<file path="src/rtl/mac_pipeline_n.sv">
// rtl/mac_pipeline_n.sv - three-stage N-channel unsigned multiply-accumulate
// Optional saturation with sticky overflow flag: define MAC_PIPELINE_SAT_EN.
module mac_pipeline_n #(
    parameter int W     = 10,
    parameter int N     = 2,
    parameter int OUT_W = 24
) (
    input  logic               clk,
    input  logic               rst_n,
    input  logic               in_valid,
    input  logic [N*W-1:0]     a,
    input  logic [N*W-1:0]     b,
    input  logic               acc_mode,
    input  logic               clr,
    output logic               out_valid,
    output logic [OUT_W-1:0]   out,
    output logic               ovf
);
    localparam int PROD_W = 2 * W;
    localparam int SUM_W  = PROD_W + $clog2(N);

    logic [N-1:0][PROD_W-1:0] p_d;
    logic [N-1:0][PROD_W-1:0] p_q;
    logic                     v1, m1;
    logic [SUM_W-1:0]         sum_d;
    logic [SUM_W-1:0]         sum_q;
    logic                     v2, m2;
    logic [OUT_W-1:0]         next_out;

    // Operands are widened before multiplying so the product keeps all 2W bits.
    always_comb begin
        p_d = '0;
        for (int i = 0; i < N; i++) begin
            p_d[i] = PROD_W'(a[i*W +: W]) * PROD_W'(b[i*W +: W]);
        end
    end

    always_ff @(posedge clk or negedge rst_n) begin
        if (!rst_n) begin
            p_q <= '0;
            v1  <= 1'b0;
            m1  <= 1'b0;
        end else begin
            p_q <= p_d;
            v1  <= in_valid;
            m1  <= acc_mode;
        end
    end

    always_comb begin
        sum_d = '0;
        for (int i = 0; i < N; i++) begin
            sum_d = sum_d + SUM_W'(p_q[i]);
        end
    end

    always_ff @(posedge clk or negedge rst_n) begin
        if (!rst_n) begin
            sum_q <= '0;
            v2    <= 1'b0;
            m2    <= 1'b0;
        end else begin
            sum_q <= sum_d;
            v2    <= v1;
            m2    <= m1;
        end
    end

`ifdef MAC_PIPELINE_SAT_EN
    localparam int EXT_W = ((OUT_W > SUM_W) ? OUT_W : SUM_W) + 1;

    logic [EXT_W-1:0] total;
    logic             over;
    logic             ovf_q;

    // A concurrent clr drops the old accumulator so the item starts fresh.
    always_comb begin
        total    = ((m2 && !clr) ? EXT_W'(out) : EXT_W'(0)) + EXT_W'(sum_q);
        over     = |total[EXT_W-1:OUT_W];
        next_out = over ? {OUT_W{1'b1}} : total[OUT_W-1:0];
    end

    always_ff @(posedge clk or negedge rst_n) begin
        if (!rst_n) begin
            ovf_q <= 1'b0;
        end else if (v2) begin
            ovf_q <= (clr ? 1'b0 : ovf_q) | over;
        end else if (clr) begin
            ovf_q <= 1'b0;
        end
    end

    assign ovf = ovf_q;
`else
    always_comb begin
        next_out = ((m2 && !clr) ? out : '0) + OUT_W'(sum_q);
    end

    assign ovf = 1'b0;
`endif

    always_ff @(posedge clk or negedge rst_n) begin
        if (!rst_n) begin
            out       <= '0;
            out_valid <= 1'b0;
        end else begin
            out_valid <= v2;
            if (v2) begin
                out <= next_out;
            end else if (clr) begin
                out <= '0;
            end
        end
    end
endmodule

</file>
<file path="config.mk">
export PLATFORM = ihp-sg13g2
export DESIGN_NAME = mac_pipeline_n
export DESIGN_NICKNAME = d
export VERILOG_FILES = /design/src/rtl/mac_pipeline_n.sv
export SDC_FILE = /design/constraint.sdc
export NUM_CORES = 1
export LEC_CHECK = 0
export BUFFER_PORTS_ARGS = -buffer_cell sg13g2_buf_2
export CAP_MARGIN = 40
export CORE_UTILIZATION = 55
export DETAILED_ROUTE_END_ITERATION = 6
export PLACE_DENSITY = 0.83
export SYNTH_ARGS = -nofsm -noshare
export SYNTH_HDL_FRONTEND = slang
export SYNTH_SLANG_ARGS = --single-unit
export TNS_END_PERCENT = 100
</file>
<file path="constraint.sdc">
create_clock -name clk -period 4.1 [get_ports clk]
set_clock_uncertainty 0.1 [all_clocks]
set_input_delay 0.205 -clock clk [delete_from_list [all_inputs] [get_ports clk]]
set_output_delay 0.205 -clock clk [all_outputs]
set_load 0.03 [all_outputs]
</file>
==> impl_summary.log, run 1 <==
[metrics] startpoint of the lowest-slack hold path: b[10]
[metrics] endpoints failing setup: 0
[metrics] Std-Cell Core Area: ~46000 sq um
[metrics] r2r worst-path depth: 19
[metrics] remaining antenna violation count after routing: 0
[metrics] count of cells along the worst hold path: 2
[metrics] capture point of the worst reg-to-reg path: out[23]$_DFFE_PN0P_
[metrics] NumNets Final: between 2000 and 2500
[metrics] final worst slack: about 0.57 ns
[metrics] count of instances resized after the clock tree is built: 0
[metrics] initial core utilization: 0.564
[metrics] Achievable Freq: about 280 MHz
[metrics] number of max-fanout violations in the final report: 1
[metrics] hold worst-path end: p_q[20]$_DFF_PN0_
[metrics] clock tree from TritonCTS: built
[metrics] GR Util All Layers: 0.0934
[metrics] Horiz. Die Dim: 251 um
[metrics] number of antenna violations at the first check in global routing: 0
[metrics] minimum setup slack among reg-to-reg paths: 0.64 ns
[metrics] number of cells produced by synthesis: 2177
[metrics] post-cts hold buffer count: 4
[metrics] synthesis-to-finish area growth: -1.61%
[metrics] remaining routing DRC violations: 0
[metrics] data required time of the worst path: about 4.2 ns
[metrics] RSZ-0062 raised after global routing: no
[metrics] cts bufs inserted: 17
[metrics] CTS Sinks: 90
[metrics] CTS Root Cell: sg13g2_buf_8
[metrics] violations in the final reports: max-fanout violations
[metrics] maximum number of pins on one net before global-route repair: 17
[metrics] class of the worst hold path: in -> reg
[metrics] Placement Cell Area: about 25000 sq um
[metrics] cell area after layout: ~25000 sq um
[metrics] vias after detailed routing: ~14000
[metrics] sequential area share after synthesis: 0.171
[metrics] Metal2 global-route usage: 0.237
[metrics] routability-driven placement congestion ratio: around 0.48
[metrics] Slew Limit Fails: 0
[metrics] maximum fanout along the worst path: 8
[metrics] capturing element type of the critical path: register
[metrics] maxcap violations: 0
[metrics] status: finished with violations
[metrics] setup repair bufs after CTS: 0
[metrics] Worst-Skew Late Latency: roughly 0.29 ns
[metrics] post-synth cell types: 38
[metrics] setup slack after placement: 0.347 ns
[metrics] total routed wirelength: 45.1 mm
[metrics] Worst EP arrival: about 3.6 ns
[metrics] routing layer with the top usage in global route: Metal2
[metrics] 1st-iter DRT viols: 1002
[metrics] post-DR wirelength/cell: around 21 um
[metrics] detailed-placement wirelength estimate: roughly 37 mm
[metrics] headroom to the max-slew limit: 0.825
[metrics] launching instance or port of the critical path: a[12]
[metrics] number of hold violations in the final report: 0
[metrics] fraction of layout instances using a drive strength above 1: 0.0559
[metrics] syn nets: ~2200
[metrics] Tapcells: 0
[metrics] final core area utilization: 0.555
[metrics] global-route track usage on Metal4: 0.00165
[metrics] share of the clock period used by the worst path after layout: 0.861
[metrics] Netlist Area Pre-Place: 25800 sq um
[metrics] H-tree depth: 4
[metrics] leakage power summed over all cells: between 1000 and 1500 nW
[metrics] Min Clock Period, post-route: between 3 and 4 ns
[metrics] Synth Warn #: 1
[metrics] overall die height: 251 um
[metrics] crit path launch type: input port
[metrics] first-pass GRT wire length: 75.0 mm
[metrics] vias in the first global route: about 13000
[metrics] worst voltage drop across the vdd grid: slightly above 7 mV
[metrics] number of detailed-route iterations in the first pass: 5
[metrics] via/cell ratio: about 6.4
[metrics] pin slew with the least headroom to its limit: roughly 0.44 ns
[metrics] reg-to-reg startpoint: m2$_DFF_PN0_
[metrics] Metal3 Track Usage GR: 0.144
[metrics] Finished Layout Cells: approximately 2100
[metrics] total of buffers placed on input and output ports: 69
[metrics] setup TNS: 0 ns
[metrics] power per unit of standard cell area: approximately 240 nW/um^2
[metrics] clock slew seen by the registers of the worst setup and hold paths: roughly 0.030 ns
[metrics] number of rows in the core area: between 50 and 60
[metrics] Crit Path Category: in -> reg
[metrics] Filler Cells Inserted: ~2600
[metrics] number of top-level pins: 71
[metrics] Post-Syn Area per Cell: about 12 sq um
[metrics] Overflow after GRT: 0
[metrics] number of flip-flops and latches in the synthesized netlist: 90
[metrics] leading register cell type out of synthesis: sg13g2_dfrbpq_1
[metrics] Ant. Diodes: 0
[metrics] Cell Count Post-Placement: about 2100
[metrics] maximum clock path buffer count: 2
[metrics] area enclosed by the die boundary: 63200 sq um
[cell type report]
| class | instances | area (sq um) | area share |
|---|---|---|---|
| Timing Repair Buffer | 191 | 1560 | 0.0614 |
| Inverter | 96 | 523 | 0.0206 |
| Multi-Input combinational cell | 1747 | 18100 | 0.713 |
| Sequential cell | 90 | 4410 | 0.174 |
| Tie cell | 1 | 7.26 | 0.000286 |
| Clock buffer | 17 | 749 | 0.0295 |
| Clock inverter | 6 | 32.7 | 0.00129 |
[critical path, stage by stage]
cell,delay [ns]
sg13g2_buf_2,0.10
sg13g2_buf_2,0.14
sg13g2_buf_1,0.21
sg13g2_nand2_2,0.10
sg13g2_and2_1,0.09
sg13g2_o21ai_1,0.16
sg13g2_xor2_1,0.15
sg13g2_xnor2_1,0.13
sg13g2_xor2_1,0.21
sg13g2_xnor2_1,0.14
sg13g2_nor2_1,0.18
sg13g2_nor2_1,0.12
sg13g2_o21ai_1,0.13
sg13g2_nand3_1,0.22
sg13g2_a221oi_1,0.24
sg13g2_nand4_1,0.14
sg13g2_a221oi_1,0.27
sg13g2_a21o_2,0.18
sg13g2_a21o_2,0.13
sg13g2_a22oi_1,0.12
sg13g2_a21oi_2,0.11
sg13g2_a21o_1,0.12
[per-layer routing]
layer | vias to the layer above | wire, um
Metal2 | 6249 | 23800
Metal5 | - | 41
Metal3 | 423 | 19200
Metal4 | 8 | 2050
Metal1 | 7168 | -
[placed cells by master (no fill, tap or decap), types with 11 or more instances in the layout]
master	count
sg13g2_nor2_1	122
sg13g2_xnor2_1	270
sg13g2_a221oi_1	39
sg13g2_buf_2	74
sg13g2_nand3_1	59
sg13g2_inv_1	102
sg13g2_nor2b_1	35
sg13g2_and2_1	80
sg13g2_a21oi_1	128
sg13g2_nand2_1	330
sg13g2_nand2b_1	47
sg13g2_buf_1	113
sg13g2_a21o_1	35
sg13g2_nand4_1	35
sg13g2_a22oi_1	66
sg13g2_or3_1	11
sg13g2_nor3_1	36
sg13g2_or2_1	50
sg13g2_dfrbpq_1	90
sg13g2_buf_16	16
sg13g2_mux2_1	27
sg13g2_o21ai_1	220
sg13g2_xor2_1	95
[flip-flops by register name (all words and copies together), names as in the netlist]
register,count
out_valid,1
out,24
m2,1
v1,1
p_q,40
m1,1
v2,1
sum_q,21
[through the flow]
| step | power, mW | hold WS [ns] |
|---|---|---|
| final | 6.13 | 0.0739 |
| after global routing | 6.56 | 0.0647 |
| after CTS | 6.12 | 0.0596 |
| after detailed placement | 5.23 | 0.0842 |
| after global placement | 5.08 | 0.0842 |
| after floorplan | 4.82 | 0.0836 |
[where the power goes]
part           internal (mW)  switching [mW]
clock network          0.588           0.269
registers               1.75           0.281
logic                   1.42            1.83
total                   3.75            2.38
[how the worst max path moves through the flow]
stage                             end  slack, ns  cells past startpoint
floorplan           p_q[39]$_DFF_PN0_       1.00                     24
global placement    p_q[39]$_DFF_PN0_       0.50                     22
finish              p_q[39]$_DFF_PN0_       0.57                     22
detailed placement  p_q[39]$_DFF_PN0_       0.35                     22
CTS                 p_q[39]$_DFF_PN0_       0.64                     22
global route        p_q[39]$_DFF_PN0_       0.31                     22
[synth_stat cells (11+ instances only)]
cell type	instances	area, sq um
sg13g2_buf_2	36	327
sg13g2_a22oi_1	66	716
sg13g2_xor2_1	95	1380
sg13g2_nand2b_1	47	426
sg13g2_nor2_1	122	885
sg13g2_or2_1	50	454
sg13g2_nand4_1	35	381
sg13g2_xnor2_1	270	3920
sg13g2_buf_4	24	348
sg13g2_buf_1	141	1020
sg13g2_inv_1	96	523
sg13g2_a221oi_1	39	566
sg13g2_or3_1	11	140
sg13g2_nand3_1	59	535
sg13g2_nand2_1	330	2400
sg13g2_nor2b_1	35	318
sg13g2_and2_1	80	726
sg13g2_buf_8	39	920
sg13g2_a21o_1	35	445
sg13g2_dfrbpq_1	90	4410
sg13g2_a21oi_1	128	1160
sg13g2_o21ai_1	220	2000
sg13g2_nor3_1	36	327
sg13g2_mux2_1	27	490
[cells by family after synthesis]
| logic type | Yosys count | synth area share |
|---|---|---|
| flops | 90 | 0.171 |
| other cells | 1 | 0.000282 |
| compound gates | 498 | 0.195 |
| mux | 27 | 0.0190 |
| buf+inv | 339 | 0.127 |
| simple gates | 857 | 0.282 |
| xor+xnor | 365 | 0.206 |
No activity file was read; power rests on OpenSTA's default activity.
==> inputs of run 2 (changes only) <==
--- a/config.mk
+++ b/config.mk
@@ -7,9 +7,12 @@
 export LEC_CHECK = 0
 export BUFFER_PORTS_ARGS = -buffer_cell sg13g2_buf_2
 export CAP_MARGIN = 40
-export CORE_UTILIZATION = 55
+export CELL_PAD_IN_SITES_DETAIL_PLACEMENT = 1
+export CELL_PAD_IN_SITES_GLOBAL_PLACEMENT = 1
+export CORE_UTILIZATION = 40
+export CTS_BUF_LIST = sg13g2_buf_16
 export DETAILED_ROUTE_END_ITERATION = 6
-export PLACE_DENSITY = 0.83
+export PLACE_DENSITY = 0.8
 export SYNTH_ARGS = -nofsm -noshare
 export SYNTH_HDL_FRONTEND = slang
 export SYNTH_SLANG_ARGS = --single-unit
==> run 2 against run 1 <==
  * The run still ends with max-fanout violations unresolved
  * Sequential power barely moved
  * Critical path depth did not move
  * Clock power rose by 1%
  * Highest routed layer is now Metal4
  * Total power rose by 1.3%
  * Flip-flop and latch count did not move
  * Core utilization fell by 15 points
  * Clock-buffer cell count did not move
  * Die area rose by 32%
  * Worst hold slack improved by 0.018 ns
  * Global-route usage fell by 1.2 points
  * Combinational power rose by 2%
  * Largest cell class unchanged
  * First-iteration DRC count fell by 26%
==> impl_summary.log, run 2 (synthesis results as in run 1) <==
[metrics] status: finished with violations
[metrics] violations in the final reports: max-fanout violations
[metrics] leakage power summed over all cells: 2240 nW (+60%)
[metrics] total buffers and inverters traversed by the critical path: 3 (unchanged)
[metrics] number of max-fanout violations in the final report: 1 (unchanged)
[metrics] Slowest-stage cell, CP: sg13g2_a221oi_1
[metrics] launching instance or port of the critical path: a[10]
[metrics] most common library cell in the layout ignoring fill and taps: sg13g2_nand2_1
[metrics] remaining routing DRC violations: 0 (unchanged)
[metrics] Horiz. Die Dim: 289 um (+15%)
[metrics] clock tree from TritonCTS: built
[metrics] Metal4 layer wire length in the routed design: 1.18 mm (-42%)
[metrics] setup TNS: 0 ns (unchanged)
[metrics] number of hold violations in the final report: 0 (unchanged)
[metrics] vias after detailed routing: 13600 (-1.5%)
[metrics] Achievable Freq: 273 MHz (-3.7%)
[metrics] wire length on Metal3: 21.6 mm (+12%)
[metrics] pin slew with the least headroom to its limit: 0.390 ns (-0.0490 ns)
[metrics] Tapcells: 0 (unchanged)
[metrics] class of the worst hold path: reg -> reg
[metrics] family with the most delay on the worst path: compound AO/OA/AOI/OAI gates
[metrics] GR Util All Layers: 0.0813 (-0.0122)
[metrics] largest registers ranked by flip-flop count: p_q: 40 flops, out: 24 flops, sum_q: 21 flops
[metrics] number of top-level pins: 71 (unchanged)
[metrics] clock slew seen by the registers of the worst setup and hold paths: 0.03 ns (about the same)
[metrics] Filler Cells Inserted: 4900 (+89%)
[metrics] NumNets Final: 2189 (unchanged)
[metrics] register containing the most flip-flops in the final layout: p_q
[metrics] maximum fanout along the worst path: 8 (unchanged)
[metrics] max FFs per register: 40 (unchanged)
[metrics] final core area utilization: 0.401 (-0.154)
[metrics] total of buffers placed on input and output ports: 69 (unchanged)
[metrics] Worst-Skew Late Latency: 0.22 ns (-0.07 ns)
[metrics] data required time of the worst path: 4.10 ns (-0.07 ns)
[metrics] fraction of layout instances using a drive strength above 1: 0.0549 (-0.000931)
[metrics] Worst EP arrival: 3.67 ns (+0.06 ns)
[metrics] routability-driven placement congestion ratio: 0.478 (-0.73%)
[metrics] vias in the first global route: 13900 (+6.7%)
[metrics] worst voltage drop across the vdd grid: 4.71 mV (-33%)
[metrics] count of instances resized after the clock tree is built: 0 (unchanged)
[metrics] wire length the detailed router placed on Metal2: 29.8 mm (+25%)
[metrics] overall die height: 289 um (+15%)
[metrics] power per unit of standard cell area: 245 nW/um^2 (+1.3%)
[metrics] post-DR wirelength/cell: 24.5 um (+16%)
[metrics] remaining antenna violation count after routing: 0 (unchanged)
[metrics] Min Clock Period, post-route: 3.67 ns (+0.137 ns)
[metrics] Crit Path Category: in -> reg
[metrics] RSZ-0062 raised after global routing: no
[metrics] maximum number of pins on one net before global-route repair: 17 (unchanged)
[metrics] 1st-iter DRT viols: 737 (-26%)
[metrics] minimum setup slack among reg-to-reg paths: 0.58 ns (-0.06 ns)
[metrics] sequential cell area in the final layout: 4410 sq um (unchanged)
[metrics] setup repair bufs after CTS: 0 (unchanged)
[metrics] via/cell ratio: 6.35 (-1.5%)
[metrics] cell-by-cell trace of the critical path: buf_2, buf_1, buf_1, nor2b_1, nor2b_1, o21ai_1, nor3_1, a21oi_1, a21oi_1, o21ai_1, nor2_1, nor2_1, o21ai_1, nand3_1, a221oi_1, nand4_1, a221oi_1, a21o_2, a21o_2, a22oi_1, a21oi_2, a21o_1
[metrics] reg-to-reg startpoint: m2$_DFF_PN0_
[metrics] capturing element type of the critical path: register
[metrics] Slew Limit Fails: 0 (unchanged)
[metrics] WHS: 0.0916 ns (+0.0177 ns)
[metrics] number of detailed-route iterations in the first pass: 4 (-1)
[metrics] Ant. Diodes: 0 (unchanged)
[metrics] number of antenna violations at the first check in global routing: 0 (unchanged)
[metrics] initial core utilization: 0.408 (-0.156)
[metrics] library cell appearing most often on the critical path: sg13g2_o21ai_1
[metrics] maximum cell stage delay along the critical path: 0.26 ns (about the same)
[metrics] maximum clock path buffer count: 2 (unchanged)
[metrics] first-pass GRT wire length: 85.9 mm (+15%)
[metrics] area enclosed by the die boundary: 83400 sq um (+32%)
[metrics] CTS Root Cell: sg13g2_buf_16
[metrics] number of rows in the core area: 66 (+18%)
[metrics] cts bufs inserted: 17 (unchanged)
[metrics] Multi-input gate area: 18100 sq um (unchanged)
[metrics] commonest cells after routing, fill and taps aside: sg13g2_nand2_1, sg13g2_xnor2_1, sg13g2_o21ai_1, sg13g2_a21oi_1, sg13g2_nor2_1
[metrics] total routed wirelength: 52.5 mm (+16%)
[metrics] maxcap violations: 0 (unchanged)
[metrics] CTS Sinks: 90 (unchanged)
[metrics] crit path launch type: input port
[metrics] endpoints failing setup: 0 (unchanged)
[metrics] share of the clock period used by the worst path after layout: 0.895 (+0.0335)
[metrics] Std-Cell Core Area: 63200 sq um (+38%)
[metrics] startpoint of the lowest-slack hold path: v1$_DFF_PN0_
[metrics] headroom to the max-slew limit: 0.845 (+0.0196)
[metrics] synthesis-to-finish area growth: -1.61% (unchanged)
[metrics] detailed-placement wirelength estimate: 44.4 mm (+20%)
[metrics] H-tree depth: 4 (unchanged)
[metrics] Overflow after GRT: 0 (unchanged)
-- run 2: through the flow --
step	area (sq um)	power (mW)	std cells	worst slack, ns
2_1_floorplan	25800	4.82	2177	1.00
3_3_place_gp	24500	5.15	2123	0.385
3_5_place_dp	24500	5.34	2123	0.221
4_1_cts	25400	6.23	2148	0.439
5_1_grt	25400	6.68	2148	0.0901
6_report	25400	6.22	2148	0.431
-- run 2: path summary, 6_finish.rpt --
check,to,cells after the start
max,p_q[39]$_DFF_PN0_,22
min,v2$_DFF_PN0_,0
max reg2reg,out[23]$_DFFE_PN0P_,20
min reg2reg,v2$_DFF_PN0_,0
max in group asynchronous,sum_q[19]$_DFF_PN0_,5
min in group asynchronous,out_valid$_DFF_PN0_,1
-- run 2: area by class of cell --
type | count | share of cell area
inverter | 96 | 0.0206
sequential | 90 | 0.174
clock buffer | 17 | 0.0304
multi-input combinational | 1747 | 0.713
timing repair buffer | 191 | 0.0605
tie | 1 | 0.000286
clock inverter | 6 | 0.00129
-- run 2: metal layers --
layer | global-route usage | part of all wire
Metal4 | 0.000358 | 0.022
Metal3 | 0.121 | 0.41
Metal5 | 0 | 0
Metal2 | 0.213 | 0.57
-- run 2: power by group --
| group | switching [mW] | internal [mW] | total [mW] |
|---|---|---|---|
| Sequential | 0.294 | 1.75 | 2.05 |
| Combinational | 1.89 | 1.42 | 3.30 |
| Clock | 0.266 | 0.602 | 0.869 |
| Total | 2.44 | 3.77 | 6.22 |
-- run 2: repair_timing --
item,4_1_cts,5_1_grt
endpoints found under the hold margin,2,0
hold buffers,2,0
setup endpoints to repair,0,0
==> inputs of run 3 (changes only) <==
--- a/config.mk
+++ b/config.mk
@@ -12,6 +12,7 @@
 export CORE_UTILIZATION = 40
 export CTS_BUF_LIST = sg13g2_buf_16
 export DETAILED_ROUTE_END_ITERATION = 6
+export GPL_TIMING_DRIVEN = 0
 export PLACE_DENSITY = 0.8
 export SYNTH_ARGS = -nofsm -noshare
 export SYNTH_HDL_FRONTEND = slang
==> run 3 against run 2 <==
  * The flow still finishes with violations (max-fanout violations)
  * Total power up 6.1%
  * Routed wire length up 15%
  * Maximum frequency down 4.7%
  * Register-to-register slack better by 0.10 ns
  * Core utilization up 3.9 points
  * Via count up 7.7%
  * Worst setup slack worse by 0.18 ns
  * Combinational power up 16%
  * Worst hold slack worse by 0.019 ns
  * Die area unchanged
==> impl_summary.log, run 3 (synthesis results as in run 1) <==
[metrics] initial core utilization: 0.408 (unchanged)
[metrics] number of hold violations in the final report: 0 (unchanged)
[metrics] most common library cell in the layout ignoring fill and taps: sg13g2_nand2_1
[metrics] Std-Cell Core Area: 63200 sq um (unchanged)
[metrics] fraction of layout instances using a drive strength above 1: 0.0828 (+0.0279)
[metrics] remaining routing DRC violations: 0 (unchanged)
[metrics] Slew Limit Fails: 0 (unchanged)
[metrics] NumNets Final: 2396 (+9.5%)
[metrics] minimum setup slack among reg-to-reg paths: 0.68 ns (+0.10 ns)
[metrics] post-DR wirelength/cell: 25.6 um (+4.5%)
[metrics] Tapcells: 0 (unchanged)
[metrics] via/cell ratio: 6.24 (-1.7%)
[metrics] power per unit of standard cell area: 237 nW/um^2 (-3.2%)
[metrics] headroom to the max-slew limit: 0.878 (+0.0337)
[metrics] cts bufs inserted: 17 (unchanged)
[metrics] detailed-placement wirelength estimate: 50.1 mm (+13%)
[metrics] endpoints failing setup: 0 (unchanged)
[metrics] crit path launch type: input port
[metrics] Worst EP arrival: 3.85 ns (+0.18 ns)
[metrics] CTS Root Cell: sg13g2_buf_16
[metrics] vias after detailed routing: 14700 (+7.7%)
[metrics] Min Clock Period, post-route: 3.85 ns (+0.181 ns)
[metrics] number of antenna violations at the first check in global routing: 0 (unchanged)
[metrics] maximum clock path buffer count: 2 (unchanged)
[metrics] total of buffers placed on input and output ports: 37 (-46%)
[metrics] 1st-iter DRT viols: 743 (+0.81%)
[metrics] first-pass GRT wire length: 95.8 mm (+12%)
[metrics] setup TNS: 0 ns (unchanged)
[metrics] remaining antenna violation count after routing: 0 (unchanged)
[metrics] maximum number of pins on one net before global-route repair: 17 (unchanged)
[metrics] status: finished with violations
[metrics] capturing element type of the critical path: register
[metrics] WHS: 0.0726 ns (-0.0189 ns)
[metrics] H-tree depth: 4 (unchanged)
[metrics] worst voltage drop across the vdd grid: 4.89 mV (+3.8%)
[metrics] CTS Sinks: 90 (unchanged)
[metrics] GR Util All Layers: 0.0924 (+0.0111)
[metrics] number of rows in the core area: 66 (unchanged)
[metrics] total routed wirelength: 60.2 mm (+15%)
[metrics] Achievable Freq: 260 MHz (-4.7%)
[metrics] pin slew with the least headroom to its limit: 0.305 ns (-0.0846 ns)
[metrics] Overflow after GRT: 0 (unchanged)
[metrics] number of max-fanout violations in the final report: 1 (unchanged)
[metrics] Crit Path Category: in -> reg
[metrics] area enclosed by the die boundary: 83400 sq um (unchanged)
[metrics] vias in the first global route: 14800 (+6.1%)
[metrics] max FFs per register: 40 (unchanged)
[metrics] maxcap violations: 0 (unchanged)
[metrics] class of the worst hold path: in -> reg
[metrics] number of detailed-route iterations in the first pass: 5 (+1)
[metrics] commonest cells after routing, fill and taps aside: sg13g2_nand2_1, sg13g2_xnor2_1, sg13g2_buf_1, sg13g2_o21ai_1, sg13g2_a21oi_1
[metrics] synthesis-to-finish area growth: 7.91%
[metrics] maximum fanout along the worst path: 8 (unchanged)
[metrics] leakage power summed over all cells: 2110 nW (-6.0%)
[metrics] clock tree from TritonCTS: built
[metrics] data required time of the worst path: 4.10 ns (about the same)
[metrics] share of the clock period used by the worst path after layout: 0.939 (+0.0442)
[metrics] overall die height: 289 um (unchanged)
[metrics] clock slew seen by the registers of the worst setup and hold paths: 0.02 ns (about the same)
[metrics] Worst-Skew Late Latency: 0.22 ns (about the same)
[metrics] routability-driven placement congestion ratio: 0.474 (-0.82%)
[metrics] Ant. Diodes: 0 (unchanged)
[metrics] register containing the most flip-flops in the final layout: p_q
[metrics] violations in the final reports: max-fanout violations
[metrics] Horiz. Die Dim: 289 um (unchanged)
[metrics] largest registers ranked by flip-flop count: p_q: 40 flops, out: 24 flops, sum_q: 21 flops
[metrics] number of top-level pins: 71 (unchanged)
-- run 3: repair_timing --
item | in CTS | in global routing
setup buffers | 0 | 20
gates resized for setup | 0 | 3
endpoints found under the hold margin | 2 | 0
setup endpoints to repair | 0 | 7
hold buffers | 2 | 0
-- run 3: metal layers --
| layer | GRT usage | routed length [um] | vias up |
|---|---|---|---|
| Metal1 | - | - | 7586 |
| Metal2 | 0.236 | 32900 | 6832 |
| Metal3 | 0.142 | 25500 | 274 |
| Metal4 | 0.000716 | 1760 | 2 |
| Metal5 | 0 | 4 | - |
-- run 3: path summary, 6_finish.rpt --
path | start | endpoint | cells past startpoint
worst max-delay path | a[12] | p_q[39]$_DFF_PN0_ | 26
worst min-delay path | clr | out[16]$_DFFE_PN0P_ | 2
worst max register to register | out[6]$_DFFE_PN0P_ | out[23]$_DFFE_PN0P_ | 23
worst min register to register | v1$_DFF_PN0_ | v2$_DFF_PN0_ | 0
max in group asynchronous | rst_n | sum_q[16]$_DFF_PN0_ | 5
min in group asynchronous | rst_n | sum_q[3]$_DFF_PN0_ | 3
-- run 3: critical path: stages --
cell and delay (ns):
sg13g2_buf_16 0.05, sg13g2_buf_16 0.06, sg13g2_buf_1 0.24, sg13g2_buf_16 0.15, sg13g2_buf_1 0.20, sg13g2_nor2_1 0.15
sg13g2_o21ai_1 0.12, sg13g2_nand3_1 0.12, sg13g2_xor2_1 0.18, sg13g2_inv_1 0.11, sg13g2_xnor2_1 0.22, sg13g2_xor2_1 0.15
sg13g2_buf_2 0.12, sg13g2_xor2_1 0.13, sg13g2_xnor2_1 0.11, sg13g2_buf_2 0.12, sg13g2_nand2_1 0.05, sg13g2_a221oi_1 0.21
sg13g2_nand4_1 0.19, sg13g2_a221oi_1 0.26, sg13g2_a21o_2 0.18, sg13g2_a21o_2 0.12, sg13g2_buf_8 0.07, sg13g2_a22oi_1 0.11
sg13g2_a21oi_2 0.11, sg13g2_a21o_1 0.11
-- run 3: cell type report --
cell class | count | area (sq um)
multi-input cells | 1747 | 18100
fillers | 4845 | 35400
clock buffers | 17 | 771
inverters | 96 | 523
tie cells | 1 | 7.26
repair buffers | 155 | 1220
flip-flops and latches | 90 | 4410
clock inverters | 6 | 32.7
plain buffers | 243 | 2750
-- run 3: power breakdown --
group          switching (mW)  total [mW]  internal (mW)
sequential              0.124        1.87           1.75
clock                   0.278       0.881          0.602
combinational            2.19        3.84           1.66
-- run 3: per-stage QoR --
| step | power [mW] | setup slack, ns | instances | util | instance area [sq um] |
|---|---|---|---|---|---|
| final | 6.60 | 0.250 | 2355 | 0.440 | 27800 |
| after global routing | 7.08 | -0.0155 | 2355 | 0.440 | 27800 |
| after CTS | 6.56 | 0.147 | 2335 | 0.437 | 27600 |
| after detailed placement | 5.64 | -0.0613 | 2310 | 0.424 | 26800 |
| after global placement | 5.43 | 0.491 | 2214 | 0.413 | 26100 |
| after floorplan | 4.82 | 1.00 | 2177 | - | 25800 |
